## src/rtl/sr_flag_arbiter.sv

```systemverilog
// sr_flag_arbiter: round-robin arbiter that turns requests into one-cycle SR strobes on a flag bank.
// Define SR_FLAG_ARB_VERIFY_EN to add a Q-readback VERIFY cycle that flags mismatches in err_o.
module sr_flag_arbiter #(
   parameter int NREQ   = 4,
   parameter int NFLAG  = 8,
   parameter int FLAG_W = (NFLAG > 1) ? $clog2(NFLAG) : 1
) (
   input  logic                   clk_i,
   input  logic                   rst_i,
   input  logic [NREQ-1:0]        req_valid_i,
   input  logic [NREQ-1:0]        req_op_i,
   input  logic [NREQ*FLAG_W-1:0] req_idx_i,
   output logic [NREQ-1:0]        req_ready_o,
   output logic [NFLAG-1:0]       flag_s_o,
   output logic [NFLAG-1:0]       flag_r_o,
   input  logic [NFLAG-1:0]       flag_q_i,
   output logic                   busy_o,
   output logic                   done_o,
   input  logic                   err_clr_i,
   output logic                   err_o,
   output logic [FLAG_W-1:0]      err_idx_o
);
   // state     | meaning
   // ST_IDLE   | waiting for a request; grant is combinational
   // ST_DRIVE  | one-cycle set or reset strobe on the latched flag
   // ST_VERIFY | compare flag Q against the latched op (verify build only)
   localparam int REQ_W = $clog2(NREQ);

`ifdef SR_FLAG_ARB_VERIFY_EN
   typedef enum logic [1:0] {ST_IDLE, ST_DRIVE, ST_VERIFY} state_t;
`else
   typedef enum logic [1:0] {ST_IDLE, ST_DRIVE} state_t;
`endif

   state_t             state_q, state_d;
   logic [REQ_W-1:0]   ptr_q, ptr_d;
   logic               op_q, op_d;
   logic [FLAG_W-1:0]  idx_q, idx_d;
   logic               err_q, err_d;
   logic [FLAG_W-1:0]  err_idx_q, err_idx_d;

   logic               gnt_found;
   logic [REQ_W-1:0]   gnt_idx;
   logic [REQ_W-1:0]   cand;
   logic               sel_op;
   logic [FLAG_W-1:0]  sel_idx;
   logic               idx_ok;
   logic               new_err;

   // Search starts at ptr and wraps, so the last grantee has lowest priority.
   always_comb begin
      gnt_found = 1'b0;
      gnt_idx   = '0;
      cand      = '0;
      for (int i = 0; i < NREQ; i++) begin
         cand = REQ_W'((int'(ptr_q) + i) % NREQ);
         if (!gnt_found && req_valid_i[cand]) begin
            gnt_found = 1'b1;
            gnt_idx   = cand;
         end
      end
   end

   always_comb begin
      sel_op  = 1'b0;
      sel_idx = '0;
      for (int i = 0; i < NREQ; i++) begin
         if (REQ_W'(i) == gnt_idx) begin
            sel_op  = req_op_i[i];
            sel_idx = req_idx_i[i*FLAG_W +: FLAG_W];
         end
      end
   end

   assign idx_ok = ({1'b0, idx_q} < (FLAG_W+1)'(NFLAG));

   always_comb begin
      state_d = state_q;
      ptr_d   = ptr_q;
      op_d    = op_q;
      idx_d   = idx_q;
      case (state_q)
         ST_IDLE: begin
            if (gnt_found) begin
               op_d    = sel_op;
               idx_d   = sel_idx;
               ptr_d   = (gnt_idx == REQ_W'(NREQ-1)) ? '0 : gnt_idx + 1'b1;
               state_d = ST_DRIVE;
            end
         end
`ifdef SR_FLAG_ARB_VERIFY_EN
         ST_DRIVE:  state_d = ST_VERIFY;
         ST_VERIFY: state_d = ST_IDLE;
`else
         ST_DRIVE:  state_d = ST_IDLE;
`endif
         default:   state_d = ST_IDLE;
      endcase
   end

   always_comb begin
      new_err = 1'b0;
      if (state_q == ST_DRIVE && !idx_ok) new_err = 1'b1;
`ifdef SR_FLAG_ARB_VERIFY_EN
      if (state_q == ST_VERIFY && idx_ok && (flag_q_i[idx_q] != op_q)) new_err = 1'b1;
`endif
      err_d     = err_q;
      err_idx_d = err_idx_q;
      if (err_clr_i) err_d = 1'b0;
      // A new error wins over a simultaneous clear.
      if (new_err) begin
         err_d     = 1'b1;
         err_idx_d = idx_q;
      end
   end

`ifndef SR_FLAG_ARB_VERIFY_EN
   logic unused_flag_q;
   assign unused_flag_q = ^flag_q_i;
`endif

   always_ff @(posedge clk_i) begin
      if (rst_i) begin
         state_q   <= ST_IDLE;
         ptr_q     <= '0;
         op_q      <= 1'b0;
         idx_q     <= '0;
         err_q     <= 1'b0;
         err_idx_q <= '0;
      end else begin
         state_q   <= state_d;
         ptr_q     <= ptr_d;
         op_q      <= op_d;
         idx_q     <= idx_d;
         err_q     <= err_d;
         err_idx_q <= err_idx_d;
      end
   end

   always_comb begin
      flag_s_o = '0;
      flag_r_o = '0;
      if (state_q == ST_DRIVE && idx_ok) begin
         if (op_q) flag_s_o = NFLAG'(1) << idx_q;
         else      flag_r_o = NFLAG'(1) << idx_q;
      end
   end

   assign req_ready_o = (state_q == ST_IDLE && gnt_found) ? (NREQ'(1) << gnt_idx) : '0;
   assign busy_o      = (state_q != ST_IDLE);
`ifdef SR_FLAG_ARB_VERIFY_EN
   assign done_o      = (state_q == ST_VERIFY);
`else
   assign done_o      = (state_q == ST_DRIVE);
`endif
   assign err_o       = err_q;
   assign err_idx_o   = err_idx_q;

endmodule

```

## config.mk

```make
export PLATFORM = asap7
export DESIGN_NAME = sr_flag_arbiter
export DESIGN_NICKNAME = d
export VERILOG_FILES = /design/src/rtl/sr_flag_arbiter.sv
export SDC_FILE = /design/constraint.sdc
export NUM_CORES = 1
export LEC_CHECK = 0
export BUFFER_PORTS_ARGS = -buffer_cell BUFx2_ASAP7_75t_R
export CORE_UTILIZATION = 43
export CORNER = TC
export CTS_CLUSTER_DIAMETER = 20
export DETAILED_ROUTE_END_ITERATION = 12
export GPL_ROUTABILITY_DRIVEN = 0
export PLACE_DENSITY = 0.81
export RECOVER_POWER = 100
export SETUP_SLACK_MARGIN = 20.0
export SLEW_MARGIN = 25
export SYNTH_ARGS = -nofsm -noshare
export SYNTH_HDL_FRONTEND = slang
export SYNTH_SLANG_ARGS = --single-unit
```

## constraint.sdc

```tcl
# times in ps, capacitances in fF
create_clock -name clk_i -period 294 [get_ports clk_i]
set_input_delay 73.5 -clock clk_i [delete_from_list [all_inputs] [get_ports clk_i]]
set_output_delay 73.5 -clock clk_i [all_outputs]
set_load 0.5 [all_outputs]
```

==> metrics, run 1 <==
status=finished with violations; violated checks=setup timing; Via Count=1136; non-filler cells, final=198; Hold/Removal Path Class=primary input to register; Crit-path slowest cell=DFFHQNx1; register area=between 2 and 2.5 um2; fillers=140; worst-path maximum fanout=5; grt ovf=0; Hold Buf Count CTS=0; largest cells by area after synthesis=AND3x1 (21%), DFFHQNx1 (19%), AO21x1 (9.2%), OA31x2 (6.3%), AND4x1 (5.8%); PnR Total Power=0.1472 mW; clk slew on worst S/H paths=14 ps; Slew @ Worst Pin=75.98 ps; Slew HR=roughly three quarters; CTS tree=built; drt total wl=281 um; Core Footprint=23.88 um2; first-pass GRT wire length=458 um; area of the die=48.16 um2; WL/cell=1.419 um; IO buf count=43; multi-input gate area in the final layout=7.436 um2; mapped cell area=~10 um2; worst path required time=between 200 and 250 ps; XOR/XNOR Fraction of Synth Area=about 1.5%; cell type with the largest total area after synthesis=AND3x1; Final #Nets=approximately 190; Starting Density=43.96%; Vias/cell=around 5.7; Power Dens Cells=8820 mW/mm2; critical path type=register to output port; diodes inserted=0; crit share post-route=106.1%; hold_ws=roughly 69 ps; clk root buf=BUFx2; sequential share of the synthesized area=approximately a fifth; DIE HEIGHT=6.940 um; layout cell share with drive strength beyond 1=about 55%; synthesized flop and latch total=7; WP buf/inv=1; Die X-Extent=6.940 um; Arr. time, crit path=238 ps; largest net degree at the start of global routing=13; Peak Freq=between 3000 and 4000 MHz; Clk Latency, worst-skew pair=approximately 37 ps; FP Rows=18; Crit. End Element=output port; H-tree depth=1; clock sink total=7; area grow syn2layout=59.02%; DP HPWL=between 200 and 250 um; Fin. Hold Viols=0; GRT Util Overall=7.104%; CTS Buf Count=3; P_leak=15.35 nW; Synth top area share=20.83%; post-synthesis adder-cell area fraction=0%; Mean Syn Cell Area=0.1071 um2; flop-to-flop setup slack=between 8 and 9 ps; Boundary Pins=57; pre-CTS setup slack=-6.016 ps; Routed Antenna Nets=0; synth warn=1; clk buf depth=2; fin crit period=311.9 ps; Largest stage delay, worst path=65 ps; post-synthesis cell type count=23; dpl cells=180; Setup WS post-layout=-17.95 ps; main combinational cell family by area after synthesis=simple AND/OR/NAND/NOR gates; Setup Skew=1.644 ps; Setup-failing EPs final=4; drc violations=0; Final Core Density=69.90%; kind of cell adding the most delay to the critical path=compound AO/OA/AOI/OAI gates; Syn Inst Count=98; RSZ-0062 raised after global routing=true; simple-gate share of the synthesized area=39.44%; compound-gate portion of the synthesized area=29.31%; Slew Limit Fails=0; initial DRC count=4; Worst VDD drop=3.428 mV; crit-path cells=AND2x2 > AO21x2 > AO221x1 > AND3x1 > BUFx3; startpoint types=register; vias in the first global route=about 1000; max-cap viol count=0; Pre-Repair DR Iteration Count=2
placed cells by master, fill, tap and decap left out:
cell      synthesis  layout
BUFx2             7      45
AND3x1           25      25
BUFx3             1      22
AO21x1           11      11
INVx1            10       7
AND4x1            6       6
DFFHQNx1          7       6
AND2x2            6       5
AOI21x1           4       4
TIELOx1           1       4
INVx2             0       3
NOR2x1            3       3
OA31x2            3       3
OA21x2            2       2
OR4x1             2       2
AO21x2            2       2
BUFx6f            0       2
OA211x2           1       1
NAND2x1           1       1
NAND2x2           1       1
AO221x1           1       1
OAI21x1           1       1
AOI221x1          1       1
OR5x1             1       1
XNOR2x2           1       1
AND2x4            0       1
DFFHQNx2          0       1
cells by family after synthesis:
family          count (synthesis)
simple gates                   45
compound gates                 26
buf+inv                        18
flops                           7
xor+xnor                        1
other cells                     1
report_power, final:
group	internal [mW]	switching, mW
combinational	0.0475	0.0364
clock	0.0137	0.00983
sequential	0.0344	0.00540
registers in the layout (all words and copies together), names as in the netlist:
| register | flops |
|---|---|
| idx_q | 3 |
| op_q | 1 |
| state_q | 1 |
| ptr_q | 2 |
through the flow:
step                area (um2)  setup TNS (ps)
floorplan                10.64               0
global placement         14.93          -7.924
detailed placement       14.93          -11.04
CTS                      15.79          -55.63
global route             16.69          -90.35
finish                   16.69          -56.01
timing repair:
action	4_1_cts	5_1_grt
endpoints found under the setup margin	15	19
pin swaps	7	10
hold endpoints to repair	0	0
resized for setup	8	11
setup buffers	4	10
metal layers:
metal	track usage (%)	vias to the layer above	routed length [um]
M1	-	476	-
M2	13.72	574	103
M3	13.52	74	131
M4	4.167	12	33
M5	3.565	0	12
M6	0	0	0
M7	0	-	0
worst reg2reg max path: cells and delay by family (launching register included):
| kind | cells | stage delay (ps) |
|---|---|---|
| AO/OA/AOI/OAI | 3 | 94 |
| AND/OR/NAND/NOR | 3 | 82 |
| buffers and inverters | 2 | 42 |
| flip-flops | 1 | 65 |
synth_stat cells:
master and instances:
AO21x1 11, TIELOx1 1, AND4x1 6, BUFx3 1
OA21x2 2, INVx1 10, AO221x1 1, XNOR2x2 1
AO21x2 2, OR5x1 1, AOI221x1 1, NAND2x2 1
OA211x2 1, BUFx2 7, DFFHQNx1 7, AOI21x1 4
AND3x1 25, AND2x2 6, OAI21x1 1, OR4x1 2
OA31x2 3, NOR2x1 3, NAND2x1 1
final cells by class:
cell class              count  area share [%]
tie cells                   4           1.048
well taps                  36           6.288
multi-input cells          72           44.54
clock buffers               4           1.747
flip-flops and latches      7           12.31
repair buffers             65           31.18
inverters                  10           2.882
worst paths after layout:
kind | startpoint | end | depth (start not counted)
max | ptr_q[1]$_SDFFE_PP0P_ | req_ready_o[0] | 5
min | rst_i | ptr_q[1]$_SDFFE_PP0P_ | 3
max reg2reg | ptr_q[1]$_SDFFE_PP0P_ | idx_q[0]$_SDFFE_PP0P_ | 8
min reg2reg | ptr_q[1]$_SDFFE_PP0P_ | ptr_q[1]$_SDFFE_PP0P_ | 2
No activity file was read; power rests on OpenSTA's default activity.
==> inputs of run 2 (changes only) <==
CORE_ASPECT_RATIO = 0.9   (was unset)
CORE_MARGIN = 2   (was unset)
==> run 2 against run 1 <==
Net effect:
- the run still ends with setup timing unresolved
- via count rose by 0.62%
- total power is 0.14% higher
- sequential share of layout area rose by 0.15 points
- core utilization is 4.5 points higher
- worst setup slack improved by 3.4 ps
- combinational power barely moved
- final cell count fell by 2.5%
- worst hold slack worse by 1.3 ps
- clock-buffer cell count did not move
- clock skew grew 0.31 ps
- register-to-register slack improved by 9 ps
==> metrics, run 2 (same netlist as run 1, synthesis figures left out) <==
status=finished with violations; violated checks=setup timing; drc violations=0 (unchanged); Pre-Repair DR Iteration Count=2 (unchanged); DIE HEIGHT=8.687 um (+25%); RSZ-0062 raised after global routing=true; max-cap viol count=0 (unchanged); area post-placement=15.08 um2 (+0.98%); first-pass GRT wire length=520 um (+14%); Setup WS post-layout=-14.57 ps (+3.378 ps); Slew HR=77.73% (+1.5 points); most common cell after layout, fill and taps aside=BUFx2; Fin. Hold Viols=0 (unchanged); crit share post-route=105.0% (-1.1 points); Slew Limit Fails=0 (unchanged); grt ovf=0 (unchanged); Clk Latency, worst-skew pair=38 ps (about the same); Routed Antenna Nets=0 (unchanged); largest net degree at the start of global routing=13 (unchanged); crit path to=req_ready_o[0]; Crit. End Element=output port; reg-to-reg startpoint=ptr_q[1]$_SDFFE_PP0P_; Arr. time, crit path=235 ps (-3 ps); Final #Nets=193 (-0.52%); pre-CTS setup slack=-6.445 ps (-0.4288 ps); drt total wl=342 um (+22%); design area=16.49 um2 (-1.2%); Peak Freq=3241 MHz (+1.1%); hold_ws=67.30 ps (-1.251 ps); DP HPWL=286.5 um (+27%); most frequent cells in the layout=BUFx2 (46), AND3x1 (25), BUFx3 (21), AO21x1 (11), INVx1 (7); crit path launch=ptr_q[1]$_SDFFE_PP0P_; Worst VDD drop=3.282 mV (-4.2%); P_leak=15.25 nW (-0.70%); clk root buf=BUFx2; Vias/cell=5.922 (+3.2%); Largest regs=idx_q: 3 flops, ptr_q: 2 flops; H-tree depth=1 (unchanged); Setup-failing EPs final=4 (unchanged); diodes inserted=0 (unchanged); layout cell share with drive strength beyond 1=55.28% (+0.34 points); worst-path maximum fanout=5 (unchanged); Slew @ Worst Pin=71.26 ps (-4.715 ps); max reg flops=3 (unchanged); WL/cell=1.772 um (+25%); fin crit period=308.6 ps (-3.378 ps); Setup Skew=1.957 ps (+0.3127 ps); clk buf depth=2 (unchanged); Hold/Removal Path Class=primary input to register; GRT Util Overall=5.006% (-2.1 points); Die X-Extent=9.208 um (+33%); PnR Total Power=0.1474 mW (+0.14%); area of the die=79.99 um2 (+66%); Via Count=1143 (+0.62%); clock sink total=7 (unchanged); Hold Buf Count CTS=0 (unchanged); startpoint types=register; Boundary Pins=57 (unchanged); Power Dens Cells=8941 mW/mm2 (+1.4%); Largest Register=idx_q; flop-to-flop setup slack=18 ps (+9 ps); FP Rows=16 (-2); initial DRC count=15 (+11); area grow syn2layout=57.08%; clk slew on worst S/H paths=15 ps (about the same); Starting Density=47.37% (+3.4 points); worst reg-to-reg path cell count=8 (unchanged); CTS tree=built; r2r endpoint=idx_q[1]$_SDFFE_PP0P_; vias in the first global route=1049 (+0.38%); critical path type=register to output port; IO buf count=43 (unchanged); worst path required time=221 ps (about the same); Core Footprint=22.16 um2 (-7.2%); CTS Buf Count=3 (unchanged)
## run 2: changes by cell type in the layout (fill, tap and decap cells not counted), sizes merged
| cell | delta |
|---|---|
| BUF | -1 |
## run 2: final cells by class
type	instances	area, um2
Multi-Input combinational cell	72	7.509
Inverter	10	0.4811
Sequential cell	7	2.056
Clock buffer	4	0.2916
Fill cell	135	5.672
Tie cell	4	0.1750
Timing Repair Buffer	64	5.045
Tap cell	32	0.9331
## run 2: per-stage QoR
| stage | TNS, ps | instances | utilization (%) |
|---|---|---|---|
| 2_1_floorplan | 0 | 101 | - |
| 3_3_place_gp | -10.34 | 179 | 68.03 |
| 3_5_place_dp | -12.70 | 179 | 68.03 |
| 4_1_cts | -56.80 | 185 | 71.25 |
| 5_1_grt | -83.32 | 193 | 74.41 |
| 6_report | -51.67 | 193 | 74.41 |
## run 2: worst min path at each step
stage / from / to / cells past startpoint
after global routing: rst_i / ptr_q[0]$_SDFFE_PP0P_ / 3
after global placement: ptr_q[1]$_SDFFE_PP0P_ / ptr_q[1]$_SDFFE_PP0P_ / 2
final: rst_i / ptr_q[0]$_SDFFE_PP0P_ / 3
after detailed placement: ptr_q[1]$_SDFFE_PP0P_ / ptr_q[1]$_SDFFE_PP0P_ / 2
after CTS: rst_i / ptr_q[0]$_SDFFE_PP0P_ / 3
after floorplan: state_q[0]$_SDFFE_PP0P_ / state_q[0]$_SDFFE_PP0P_ / 1
## run 2: where the power goes
group	switching, mW	internal, mW	leakage [nW]
clock	0.0105	0.0137	0.273
combinational	0.0371	0.0466	13.3
sequential	0.00512	0.0344	1.64
total	0.0528	0.0946	15.2
## run 2: critical path, stage by stage, from the launching register on
cell      delay (ps)
DFFHQNx1          62
BUFx3             28
OA211x2           34
OAI21x1           24
AND3x1            31
BUFx3             17
## run 2: timing repair
| action | CTS | global route |
|---|---|---|
| pin swaps | 8 | 10 |
| gates resized for setup | 9 | 13 |
| endpoints found under the setup margin | 14 | 17 |
| setup buffers | 2 | 8 |
## run 2: per-layer routing
layer  global-route usage, %  routed length [um]  up-vias
M1                         -                   -      474
M2                     9.664                 129      572
M3                     8.706                 143       85
M4                     4.270                  58       12
M5                     2.134                  11        0
M6                         0                   0        0
M7                         0                   0        -
==> inputs of run 3 (changes only) <==
PLACE_DENSITY = 0.8   (was 0.81)
==> run 3 against run 2 <==
Net effect:
- sequential cell count unchanged
- die area unchanged
- register-to-register slack worse by 14 ps
- global-route usage down 0.13 points
- the flow still finishes with violations (setup timing)
==> metrics, run 3 (same netlist as run 1, synthesis figures left out) <==
status=finished with violations; violated checks=setup timing; Starting Density=47.37% (unchanged); Boundary Pins=57 (unchanged); WHS Endpoint=ptr_q[0]$_SDFFE_PP0P_; r2r endpoint=idx_q[0]$_SDFFE_PP0P_; Largest regs=idx_q: 3 flops, ptr_q: 2 flops; Core Footprint=22.16 um2 (unchanged); clk slew on worst S/H paths=15 ps (about the same); Peak Freq=3252 MHz (+0.35%); FP Rows=16 (unchanged); layout cell share with drive strength beyond 1=58.08% (+2.8 points); WHS Path Cells=3 (unchanged); drt total wl=367 um (+7.3%); Fin. Hold Viols=0 (unchanged); Setup WS post-layout=-13.50 ps (+1.073 ps); Slew HR=82.82% (+5.1 points); DIE HEIGHT=8.687 um (unchanged); Setup-failing EPs final=4 (unchanged); WL/cell=1.844 um (+4.1%); most common cell after layout, fill and taps aside=BUFx2; Final #Nets=199 (+3.1%); RSZ-0062 raised after global routing=true; most frequent cells in the layout=BUFx2 (47), AND3x1 (24), BUFx3 (23), AO21x1 (11), INVx1 (8); area post-placement=15.08 um2 (unchanged); Slew @ Worst Pin=54.98 ps (-16.28 ps); grt ovf=0 (unchanged); H-tree depth=1 (unchanged); first-pass GRT wire length=518 um (-0.38%); P_leak=16.15 nW (+5.9%); Slew Limit Fails=0 (unchanged); worst reg-to-reg path cell count=9 (+1); Hold Path Origin=rst_i; Power Dens Cells=9085 mW/mm2 (+1.6%); drc violations=0 (unchanged); Clk Latency, worst-skew pair=37 ps (about the same); clk root buf=BUFx2; clk buf depth=2 (unchanged); area of the die=79.99 um2 (unchanged); Via Count=1181 (+3.3%); flop-to-flop setup slack=4 ps (-14 ps); CTS tree=built; design area=17.23 um2 (+4.5%); Hold Buf Count CTS=0 (unchanged); startpoint types=register; Vias/cell=5.935 (+0.21%); Arr. time, crit path=234 ps (about the same); critical path type=register to output port; DP HPWL=290 um (+1.2%); vias in the first global route=1028 (-2.0%); reg-to-reg startpoint=ptr_q[1]$_SDFFE_PP0P_; worst-path maximum fanout=4 (-1); worst path required time=221 ps (about the same); Pre-Repair DR Iteration Count=2 (unchanged); initial DRC count=14 (-1); Die X-Extent=9.208 um (unchanged); GRT Util Overall=4.876% (-0.13 points); crit share post-route=104.6% (-0.36 points); Worst VDD drop=3.477 mV (+5.9%); max-cap viol count=0 (unchanged); Largest Register=idx_q; largest net degree at the start of global routing=13 (unchanged); IO buf count=43 (unchanged); max reg flops=3 (unchanged); fin crit period=307.5 ps (-1.073 ps); area grow syn2layout=64.16%; CTS Buf Count=3 (unchanged); Hold/Removal Path Class=primary input to register; PnR Total Power=0.1566 mW (+6.2%); Crit. End Element=output port; clock sink total=7 (unchanged); Setup Skew=2.223 ps (+0.2656 ps); Routed Antenna Nets=0 (unchanged); diodes inserted=0 (unchanged)
[run 3: per-stage QoR]
| stage | hold slack, ps | TNS, ps | std cells | setup slack (ps) | util (%) |
|---|---|---|---|---|---|
| finish | 69.02 | -48.93 | 199 | -13.50 | 77.76 |
| global placement | 74.78 | -10.23 | 179 | -5.185 | 68.03 |
| detailed placement | 76.79 | -13.87 | 179 | -7.018 | 68.03 |
| floorplan | 73.43 | 0 | 101 | 22.75 | - |
| global route | 70.84 | -74.99 | 199 | -19.87 | 77.76 |
| CTS | 69.21 | -48.78 | 187 | -15.28 | 71.78 |
[run 3: where the power goes]
group	total (mW)	switching (mW)	internal [mW]
Combinational	0.0934	0.0398	0.0536
Clock	0.0236	0.00997	0.0137
Sequential	0.0396	0.00496	0.0346
Total	0.157	0.0547	0.102
[run 3: layer usage]
layer	GRT usage (%)	vias up	wire (um)
M7	0	-	0
M6	0	0	0
M5	1.829	0	9
M4	3.426	10	52
M3	8.441	88	160
M2	10.30	597	143
M1	-	486	-
[run 3: cell type report]
class                   instances  area, um2
clock buffers                   4     0.2916
flip-flops and latches          7      2.070
fillers                       115      4.928
inverters                      10     0.4666
tie cells                       4     0.1750
well taps                      32     0.9331
repair buffers                 70      5.730
multi-input cells              72      7.567
[run 3: repair_timing]
item / 4_1_cts / 5_1_grt
pin swaps: 5 / 19
resized for setup: 8 / 18
endpoints found under the setup margin: 14 / 15
setup buffers: 4 / 12
[run 3: worst max path at each step]
stage	end	startpoint
2_1_floorplan	req_ready_o[1]	ptr_q[1]$_SDFFE_PP0P_
3_3_place_gp	req_ready_o[2]	req_valid_i[0]
3_5_place_dp	req_ready_o[2]	req_valid_i[0]
4_1_cts	req_ready_o[2]	ptr_q[1]$_SDFFE_PP0P_
5_1_grt	req_ready_o[0]	ptr_q[1]$_SDFFE_PP0P_
6_report	req_ready_o[0]	ptr_q[1]$_SDFFE_PP0P_
[run 3: critical path, cell delays in order, from the launching register on]
cell and delay (ps):
DFFHQNx1 61, AND2x2 28, AO21x2 26, AO221x2 43, AND3x1 21, BUFx3 17
